**config.mk**
```make
export PLATFORM = ihp-sg13g2
export DESIGN_NAME = data_mem_write_buffer_flat
export DESIGN_NICKNAME = d
export VERILOG_FILES = /design/src/rtl/data_mem_write_buffer_if.sv /design/src/rtl/data_mem_write_buffer.sv /design/src/flat_wrapper.sv
export SDC_FILE = /design/constraint.sdc
export NUM_CORES = 2
export LEC_CHECK = 0
export ABC_CLOCK_PERIOD_IN_PS = 4600
export CELL_PAD_IN_SITES_DETAIL_PLACEMENT = 0
export CELL_PAD_IN_SITES_GLOBAL_PLACEMENT = 1
export CORE_UTILIZATION = 45
export CTS_CLUSTER_SIZE = 8
export DETAILED_ROUTE_END_ITERATION = 8
export DONT_BUFFER_PORTS = 1
export HOLD_SLACK_MARGIN = 0.06
export PLACE_DENSITY = 0.76
export SETUP_SLACK_MARGIN = 0.2
export SKIP_LAST_GASP = 1
export SLEW_MARGIN = 20
export SYNTH_ARGS = -nofsm -noshare
export SYNTH_HDL_FRONTEND = slang
export SYNTH_SLANG_ARGS = --single-unit
```
**constraint.sdc**
```tcl
create_clock -name CLK -period 4.6 [get_ports CLK]
set_input_delay 0 -clock CLK [delete_from_list [all_inputs] [get_ports CLK]]
set_output_delay 0 -clock CLK [all_outputs]
set_load 0.02 [all_outputs]
```
**src/rtl/data_mem_write_buffer_if.sv**
```systemverilog
// Block-transfer bus between a requester and a responder.
// Used on both the cache side and the memory side of the buffer.
interface data_mem_write_buffer_if;
  logic         read;
  logic         write;
  logic [27:0]  address;
  logic [127:0] writedata;
  logic [127:0] readdata;
  logic         busywait;

  modport master (
    output read,
    output write,
    output address,
    output writedata,
    input  readdata,
    input  busywait
  );

  modport slave (
    input  read,
    input  write,
    input  address,
    input  writedata,
    output readdata,
    output busywait
  );
endinterface

```
**src/rtl/data_mem_write_buffer.sv**
```systemverilog
// Posted-write buffer between the data cache and data memory.
// Evictions are queued and drained in order; reads forward from the queue.
module data_mem_write_buffer #(
  parameter int DEPTH = 4
) (
  input  logic                    CLK,
  input  logic                    RESET,
  data_mem_write_buffer_if.slave  c,
  data_mem_write_buffer_if.master m
);

  localparam int PW = (DEPTH > 1) ? $clog2(DEPTH) : 1;

  typedef enum logic [1:0] {
    IDLE,
    DRAIN,
    MREAD,
    RDONE
  } state_t;

  state_t         state_q;
  state_t         state_d;

  logic [DEPTH-1:0] vld_q;
  logic [27:0]      addr_q [DEPTH];
  logic [127:0]     data_q [DEPTH];
  logic [PW-1:0]    head_q;
  logic [PW-1:0]    tail_q;
  logic [PW:0]      count_q;

  logic [127:0]   rd_q;
  logic [127:0]   hold_q;

  logic           hit;
  logic [127:0]   hit_data;
  logic           full;
  logic           rd_miss;
  logic           enq;
  logic           deq;
  logic           mem_done;
  logic           rd_cap;

  // Youngest valid entry matching the cache address; later ages override.
  always_comb begin
    hit      = 1'b0;
    hit_data = '0;
    for (int i = 0; i < DEPTH; i++) begin
      if (vld_q[head_q + PW'(i)] &&
          addr_q[head_q + PW'(i)] == c.address) begin
        hit      = 1'b1;
        hit_data = data_q[head_q + PW'(i)];
      end
    end
  end

  assign full     = (count_q == (PW+1)'(DEPTH));
  assign rd_miss  = c.read && !hit;
  assign enq      = c.write && !c.read && !full;
  assign mem_done = (state_q == DRAIN || state_q == MREAD)
                    && !m.busywait;
  assign deq      = (state_q == DRAIN) && mem_done;
  assign rd_cap   = (state_q == MREAD) && mem_done;

  // State register; reset abandons any in-flight memory operation.
  always_ff @(posedge CLK or negedge RESET) begin
    if (!RESET) begin
      state_q <= IDLE;
    end else begin
      state_q <= state_d;
    end
  end

  // Next state and memory-side request; reads win over draining.
  always_comb begin
    state_d     = state_q;
    m.read      = 1'b0;
    m.write     = 1'b0;
    m.address   = '0;
    m.writedata = '0;
    unique case (state_q)
      IDLE: begin
        if (rd_miss) begin
          state_d = MREAD;
        end else if (count_q != '0) begin
          state_d = DRAIN;
        end
      end
      DRAIN: begin
        m.write     = 1'b1;
        m.address   = addr_q[head_q];
        m.writedata = data_q[head_q];
        if (mem_done) begin
          state_d = IDLE;
        end
      end
      MREAD: begin
        m.read    = 1'b1;
        m.address = c.address;
        if (mem_done) begin
          state_d = RDONE;
        end
      end
      RDONE: begin
        state_d = IDLE;
      end
      default: begin
        state_d = IDLE;
      end
    endcase
  end

  // Cache-side stall and returned block; data holds when nothing is served.
  always_comb begin
    c.busywait = 1'b0;
    c.readdata = hold_q;
    if (c.read) begin
      if (hit) begin
        c.readdata = hit_data;
      end else if (state_q == RDONE) begin
        c.readdata = rd_q;
      end else begin
        c.busywait = 1'b1;
      end
    end else if (c.write) begin
      c.busywait = full;
    end
  end

  // Queue bookkeeping: valid bits, pointers and occupancy.
  always_ff @(posedge CLK or negedge RESET) begin
    if (!RESET) begin
      vld_q   <= '0;
      head_q  <= '0;
      tail_q  <= '0;
      count_q <= '0;
    end else begin
      if (deq) begin
        vld_q[head_q] <= 1'b0;
        head_q        <= head_q + PW'(1);
      end
      if (enq) begin
        vld_q[tail_q] <= 1'b1;
        tail_q        <= tail_q + PW'(1);
      end
      unique case ({enq, deq})
        2'b10:   count_q <= count_q + (PW+1)'(1);
        2'b01:   count_q <= count_q - (PW+1)'(1);
        default: count_q <= count_q;
      endcase
    end
  end

  // Entry payload; only meaningful where the valid bit is set.
  always_ff @(posedge CLK) begin
    if (enq) begin
      addr_q[tail_q] <= c.address;
      data_q[tail_q] <= c.writedata;
    end
  end

  // Read register for misses and the held cache-side data.
  always_ff @(posedge CLK or negedge RESET) begin
    if (!RESET) begin
      rd_q   <= '0;
      hold_q <= '0;
    end else begin
      if (rd_cap) begin
        rd_q <= m.readdata;
      end
      hold_q <= c.readdata;
    end
  end

endmodule
```
**src/flat_wrapper.sv**
```systemverilog
// flat-port wrapper written by rule: the top's interface ports become plain ports
module data_mem_write_buffer_flat 
#(
  parameter int DEPTH = 4
)
  (CLK, RESET, c_read, c_write, c_address, c_writedata, c_readdata, c_busywait, m_read, m_write, m_address, m_writedata, m_readdata, m_busywait);
  data_mem_write_buffer_if c_i ();
  data_mem_write_buffer_if m_i ();
  input  logic CLK;
  input  logic RESET;
  input wire logic [$bits(c_i.read)-1:0] c_read;
  input wire logic [$bits(c_i.write)-1:0] c_write;
  input wire logic [$bits(c_i.address)-1:0] c_address;
  input wire logic [$bits(c_i.writedata)-1:0] c_writedata;
  output wire logic [$bits(c_i.readdata)-1:0] c_readdata;
  output wire logic [$bits(c_i.busywait)-1:0] c_busywait;
  output wire logic [$bits(m_i.read)-1:0] m_read;
  output wire logic [$bits(m_i.write)-1:0] m_write;
  output wire logic [$bits(m_i.address)-1:0] m_address;
  output wire logic [$bits(m_i.writedata)-1:0] m_writedata;
  input wire logic [$bits(m_i.readdata)-1:0] m_readdata;
  input wire logic [$bits(m_i.busywait)-1:0] m_busywait;
  assign c_i.read = c_read;
  assign c_i.write = c_write;
  assign c_i.address = c_address;
  assign c_i.writedata = c_writedata;
  assign c_readdata = c_i.readdata;
  assign c_busywait = c_i.busywait;
  assign m_read = m_i.read;
  assign m_write = m_i.write;
  assign m_address = m_i.address;
  assign m_writedata = m_i.writedata;
  assign m_i.readdata = m_readdata;
  assign m_i.busywait = m_busywait;
  data_mem_write_buffer #(.DEPTH(DEPTH)) u_core (.CLK(CLK), .RESET(RESET), .c(c_i), .m(m_i));
endmodule
```
# After elaboration in Yosys (flattened, before gate mapping)
# Memory sizes are Yosys's and may differ from the RTL's.
# Index checks and enable logic that the tools add are counted.
# Widths: inputs -> output; s select.
# classes
bitwise_logic	3
n_addsub	6
muxes	41
n_reduce_logical	21
eq_ne	13
magnitude_cmp	7
# ops
cell	n
$mux 128	8
$eq 28x28->1	4
$pmux 28 s2	1
$mux 1	18
$lt 2x3->1 const B	5
$logic_and 1x1->1	12
$bmux 1 s2	4
$mux 2	4
$mux 4	2
$pmux 2 s4	1
$eq 2x2->1 const B	3
$pmux 3 s2	1
$add 2x1->2 const B	2
$add 2x2->2 const B	2
$and 4x4->4	1
$demux 1 s2	2
$eq 2x1->1 const B	2
$ge 2x1->1 const B	2
$logic_not 1->1	4
$ne 2x1->1 const B	2
$not 4->4	1
$or 4x4->4	1
$add 3x1->3 const B	1
$eq 3x3->1 const B	1
7 further kinds	7
# totals
regBits	269
inputBits	289
n_memories	2
ramBits	624
# memory_table
memory	words	width	rd	rd_clocked_by_memory_dff	write_ports	line_no	source
u_core.data_q	4	128	4	0	1	data_mem_write_buffer.sv:26	logic [127:0] data_q [DEPTH];
u_core.addr_q	4	28	4	0	1	data_mem_write_buffer.sv:25	logic [27:0] addr_q [DEPTH];

# Logic depth before layout (Yosys ltp)
# logic_depth
ltp_word	11
ltp_mapped	19

# Worst setup path after synthesis
# Ideal clock, no wire load.
# synth_path
path_kind	reg2reg
start	register u_core.head_q[1]
end	register u_core.hold_q[15]
path_stages_with_launch	17
slack_ns	2.286
synth_period_minus_slack_ns	2.314
t_arrival_ns	2.125
n_path_buf	9
t_required_ns	4.411
cell_sequence	dfrbpq_1 -> buf_8 -> buf_16 -> buf_16 -> buf_4 -> mux4_1 -> xnor2_1 -> nand4_1 -> nor4_1 -> and4_1 -> buf_4 -> buf_8 -> buf_8 -> buf_8 -> buf_2 -> mux4_1 -> o21ai_1
# synth_between
elab_chain_cells	9
# synth_rtl
element	line_no	source
start, declared	data_mem_write_buffer.sv:27	logic [PW-1:0] head_q;
start signal, assigned	data_mem_write_buffer.sv:139	head_q <= head_q + PW'(1);
$add 2x1->2, or another cell as far along	data_mem_write_buffer.sv:48, data_mem_write_buffer.sv:49, data_mem_write_buffer.sv:51	
$mem_v2 4x28, or another cell as far along	-	
$eq 28x28->1, or another cell as far along	data_mem_write_buffer.sv:49	addr_q[head_q + PW'(i)] == c.address) begin
$logic_and 1x1->1, or another cell as far along	data_mem_write_buffer.sv:48	if (vld_q[head_q + PW'(i)] &&
$mux 128 or $mux 1 (tied branches) (3 in a row)	data_mem_write_buffer.sv:48	
$mux 128 (*)	data_mem_write_buffer.sv:117	if (hit) begin
$mux 128 (*)	data_mem_write_buffer.sv:116	if (c.read) begin
net c_readdata[15]	flat_wrapper.sv:15	output wire logic [$bits(c_i.readdata)-1:0] c_readdata;
end signal, assigned	data_mem_write_buffer.sv:170	hold_q <= c.readdata;
end, declared	data_mem_write_buffer.sv:32	logic [127:0] hold_q;
# Mark *: on every way through the listed nets, which the timed path passes. The rest lies on a longest branch. The select of a mux whose other input is x is not followed.
# A chain may end at the register's enable or synchronous reset.

# Worst setup path in the final report
# layout_path
start	register u_core.head_q[1]
end	output c_readdata[67]
# layout_between
elab_chain_cells	9
# layout_rtl
element	line_no
$add 2x1->2, or another cell as far along	data_mem_write_buffer.sv:48, data_mem_write_buffer.sv:49, data_mem_write_buffer.sv:51
$mem_v2 4x28, or another cell as far along	-
$eq 28x28->1, or another cell as far along	data_mem_write_buffer.sv:49
$logic_and 1x1->1, or another cell as far along	data_mem_write_buffer.sv:48
$mux 128 or $mux 1 (tied branches) (3 in a row)	data_mem_write_buffer.sv:48
$mux 128 (*)	data_mem_write_buffer.sv:117
$mux 128 (*)	data_mem_write_buffer.sv:116
end, declared	flat_wrapper.sv:15
# Mark *: on every way between the ends. The rest lies on a longest branch, timed or not. The select of a mux whose other input is x is not followed.

==> impl_metrics.ini <==
[clock_tree]
cts-root-buf = buf_16
cts_tree = done
clk_latency_ps = 370
numClockSinks = 893
clk_pin_slew_ps = 30
h-tree-depth = 4
clockBufferDepth = 3
cts_buffers = 129
postCtsSetupBuffers = 0

[global_routing]
grt_max_degree = 150
grt_pass1_wl_mm = 390.4
grt_usage_pct = 12.79
grt_pass1_vias = 48906
gr-total-overflow = 0
antenna_found_initial = 6

[pwr]
power_frac_seq_pct = 42.5
p_sw_uw = 13190
power.leakage_uw = 7.266
p_comb_share_pct = 41.9
pwr-share-clk_pct = 15.6
p_per_area_nw_per_um2 = 339.4
peakVddDrop_v = 0.007147
internal_power_uw = 28170
total_power_uw = 41370
swShare_pct = 31.88

[critical_path]
r2r_cells = 22
crit_path_frequent_cell = buf_1
crit_slowest_cell = dfrbpq_2
critPathLaunch = u_core.head_q[1]
crit_chain = buf_4 > buf_8 > buf_2 > buf_1 > mux2_1 > xnor2_1 > a221oi_1 > and4_1 > nand4_1 > nor4_2 > buf_2 > buf_4 > buf_1 > buf_1 > buf_1 > buf_1 > buf_1 > nand2_1 > nand3_1 > nand3_1 > o21ai_1 > buf_1
crit_type = flip-flop to output pin
crit_path_start_kind = flip-flop
arrival_ps = 4040
r2r-start = u_core.head_q[1]
r2r_setup_slack_ps = 570
crit_path_max_fanout = 8
timing.critical_path.to = c_readdata[67]
reg2reg_to = u_core.hold_q[67]
cp-end-kind = output pin
cpPeakStageDelay_ps = 250
critical_path_required_ps = 4600

[synth]
synth_warnings = 1
synth_top_cell_by_area = dfrbpq_1
syn_inst = 5825
syn_area_sq_um = 102100
synth_area_leaders = dfrbpq_1, mux2_1, nand3_1
ys.flop_type = dfrbpq_1
synthTopCellsByCount = mux2_1, dfrbpq_1, nand3_1, nand2_1, buf_1
syn_area_per_cell_sq_um = 17.52
yosysMostFrequentCell = mux2_1
synth-seq-area-share_pct = 42.86
ys_types = 35
synth-seq-cells = 893
synth_top_area_share_pct = 42.86

[detailed_routing]
firstDrtPassIters = 5
drt-initial-drc-count = 3190
vias = 48418
wl_mm = 269.6
final_antenna_net_count = 0
via_per_inst = 6.535
route.detailed.drc = 0
wire_per_inst_microns = 36.39

[timing]
max_freq_mhz = 247.8
fin_crit_ps = 4036
relSlewSlack_pct = 61.95
finalHoldViolations = 51
maxSlewViolCount = 0
setup_viol = 0
worst_slack_ps = 564.2
fin_tns_setup_ps = 0
rsz0062_at_grt = yes
finClkSkew_ps = 14.80
finalCritPeriodShare_pct = 87.73
drv_fanout = 1
worst_pin_slew_ps = 954.0
holdWs_ps = -153.1

[cells_and_area]
area_delta_synth_final_pct = 19.39
final_net_count = 7698
fillers = 12108
fin_area_sq_um = 121900
multi_input_area_sq_um = 51800
seq_area_sq_um = 43750
drive_above_1_share_pct = 2.659

[place]
pre_cts_ws_ps = 440.0
dpl.hpwl_mm = 207.0
io_buffers = 0
place.gp.congestion = 0.5565
place_area_sq_um = 107400

[die]
core_area_sq_um = 224800
dieWidth_microns = 511.3
rows = 125
die_area_sq_um = 261400
io-pin-count = 576
start_util_pct = 45.42
nWellTaps = 0
fp.dieH_microns = 511.3

[flow_run]
cap_violations = 0

[min_path]
hold_path_class = primary input to asynchronous set/reset pin

[outcome]
violations = hold timing, fanout limit
status = finished, violations left
[layout make-up]
class	count	share of cell area (%)
antenna	1	0.004466
multi-input combinational	4199	42.50
sequential	893	35.90
timing repair buffer	1411	12.39
clock buffer	130	4.821
inverter	151	0.6744
tie	624	3.716
[per-layer routing]
metal | wire length (microns) | up-vias | GRT usage (%)
Metal1 | - | 23854 | -
Metal2 | 134300 | 22980 | 30.24
Metal3 | 123300 | 1557 | 21.26
Metal4 | 11820 | 27 | 0.4565
Metal5 | 158 | - | 0
[flip-flops by register name, summed over array words and instances (netlist names)]
register and cells:
u_core.count_q 3, u_core.data_q 512, u_core.head_q 2, u_core.rd_q 128
u_core.state_q 2, u_core.vld_q 4, u_core.hold_q 128, u_core.addr_q 112
u_core.tail_q 2
[critical path: cells and delay by family (launching register included)]
family / cells / cell delay [ps]
XOR/XNOR: 1 / 110
AND/OR/NAND/NOR: 6 / 820
buffers and inverters: 12 / 1960
AO/OA/AOI/OAI: 2 / 310
multiplexers: 1 / 210
flip-flops: 1 / 250
[logic make-up after synthesis]
family,share of synthesized area [%]
compound gates,5.957
xor+xnor,1.394
buf+inv,6.415
flops,42.86
mux,25.33
other cells,0.007110
simple gates,18.03
[cells in the final DEF, fill, tap and decap left out, drive strengths merged]
cell type,n
a221oi,15
mux2,1253
nor2,320
or2,26
dfrbpq,893
inv,151
or4,4
mux4,82
nand2b,16
and2,287
a21oi,213
nor2b,35
o21ai,214
nand3b,42
a21o,8
nand3,667
antennanp,1
xnor2,88
or3,2
nand2,415
and3,3
a22oi,174
tiehi,624
xor2,10
dlygate4sd3,510
buf,1031
nor3,286
nand4,21
nor4,13
and4,5
[how the worst min path moves through the flow]
stage | from | endpoint | slack [ps] | depth (start not counted)
after detailed placement | m_busywait | u_core.state_q[0] | 110 | 1
after CTS | c_writedata[84] | u_core.data_q[2][84] | 60 | 2
final | RESET | u_core.rd_q[65] | -150 | 0
after global placement | m_busywait | u_core.state_q[0] | 100 | 1
after global routing | c_writedata[37] | u_core.data_q[1][37] | 60 | 2
after floorplan | RESET | u_core.count_q[0] | 100 | 0
[what timing repair did]
item | CTS | global route
endpoints found under the setup margin | 88 | 89
cloned | 0 | 0
resized for setup | 4 | 15
hold buffers | 506 | 4
hold endpoints to repair | 942 | 9
[through the flow]
step | instances | utilization [%] | hold WS [ps]
2_1_floorplan | 6448 | - | 97.01
3_3_place_gp | 6737 | 47.78 | 103.3
3_5_place_dp | 6738 | 47.78 | 113.1
4_1_cts | 7374 | 54.08 | 60.37
5_1_grt | 7409 | 54.22 | 62.52
6_report | 7409 | 54.22 | -153.1
[power by group through the flow]
stage               clock, uW  sequential (uW)  combinational [uW]
floorplan                   0            16800               12000
global placement            0            17500               15500
detailed placement          0            17600               15700
CTS                      6440            17600               17200
global route             6710            17900               18700
finish                   6440            17600               17300
Note: power is estimated with default switching activity, not from simulation.
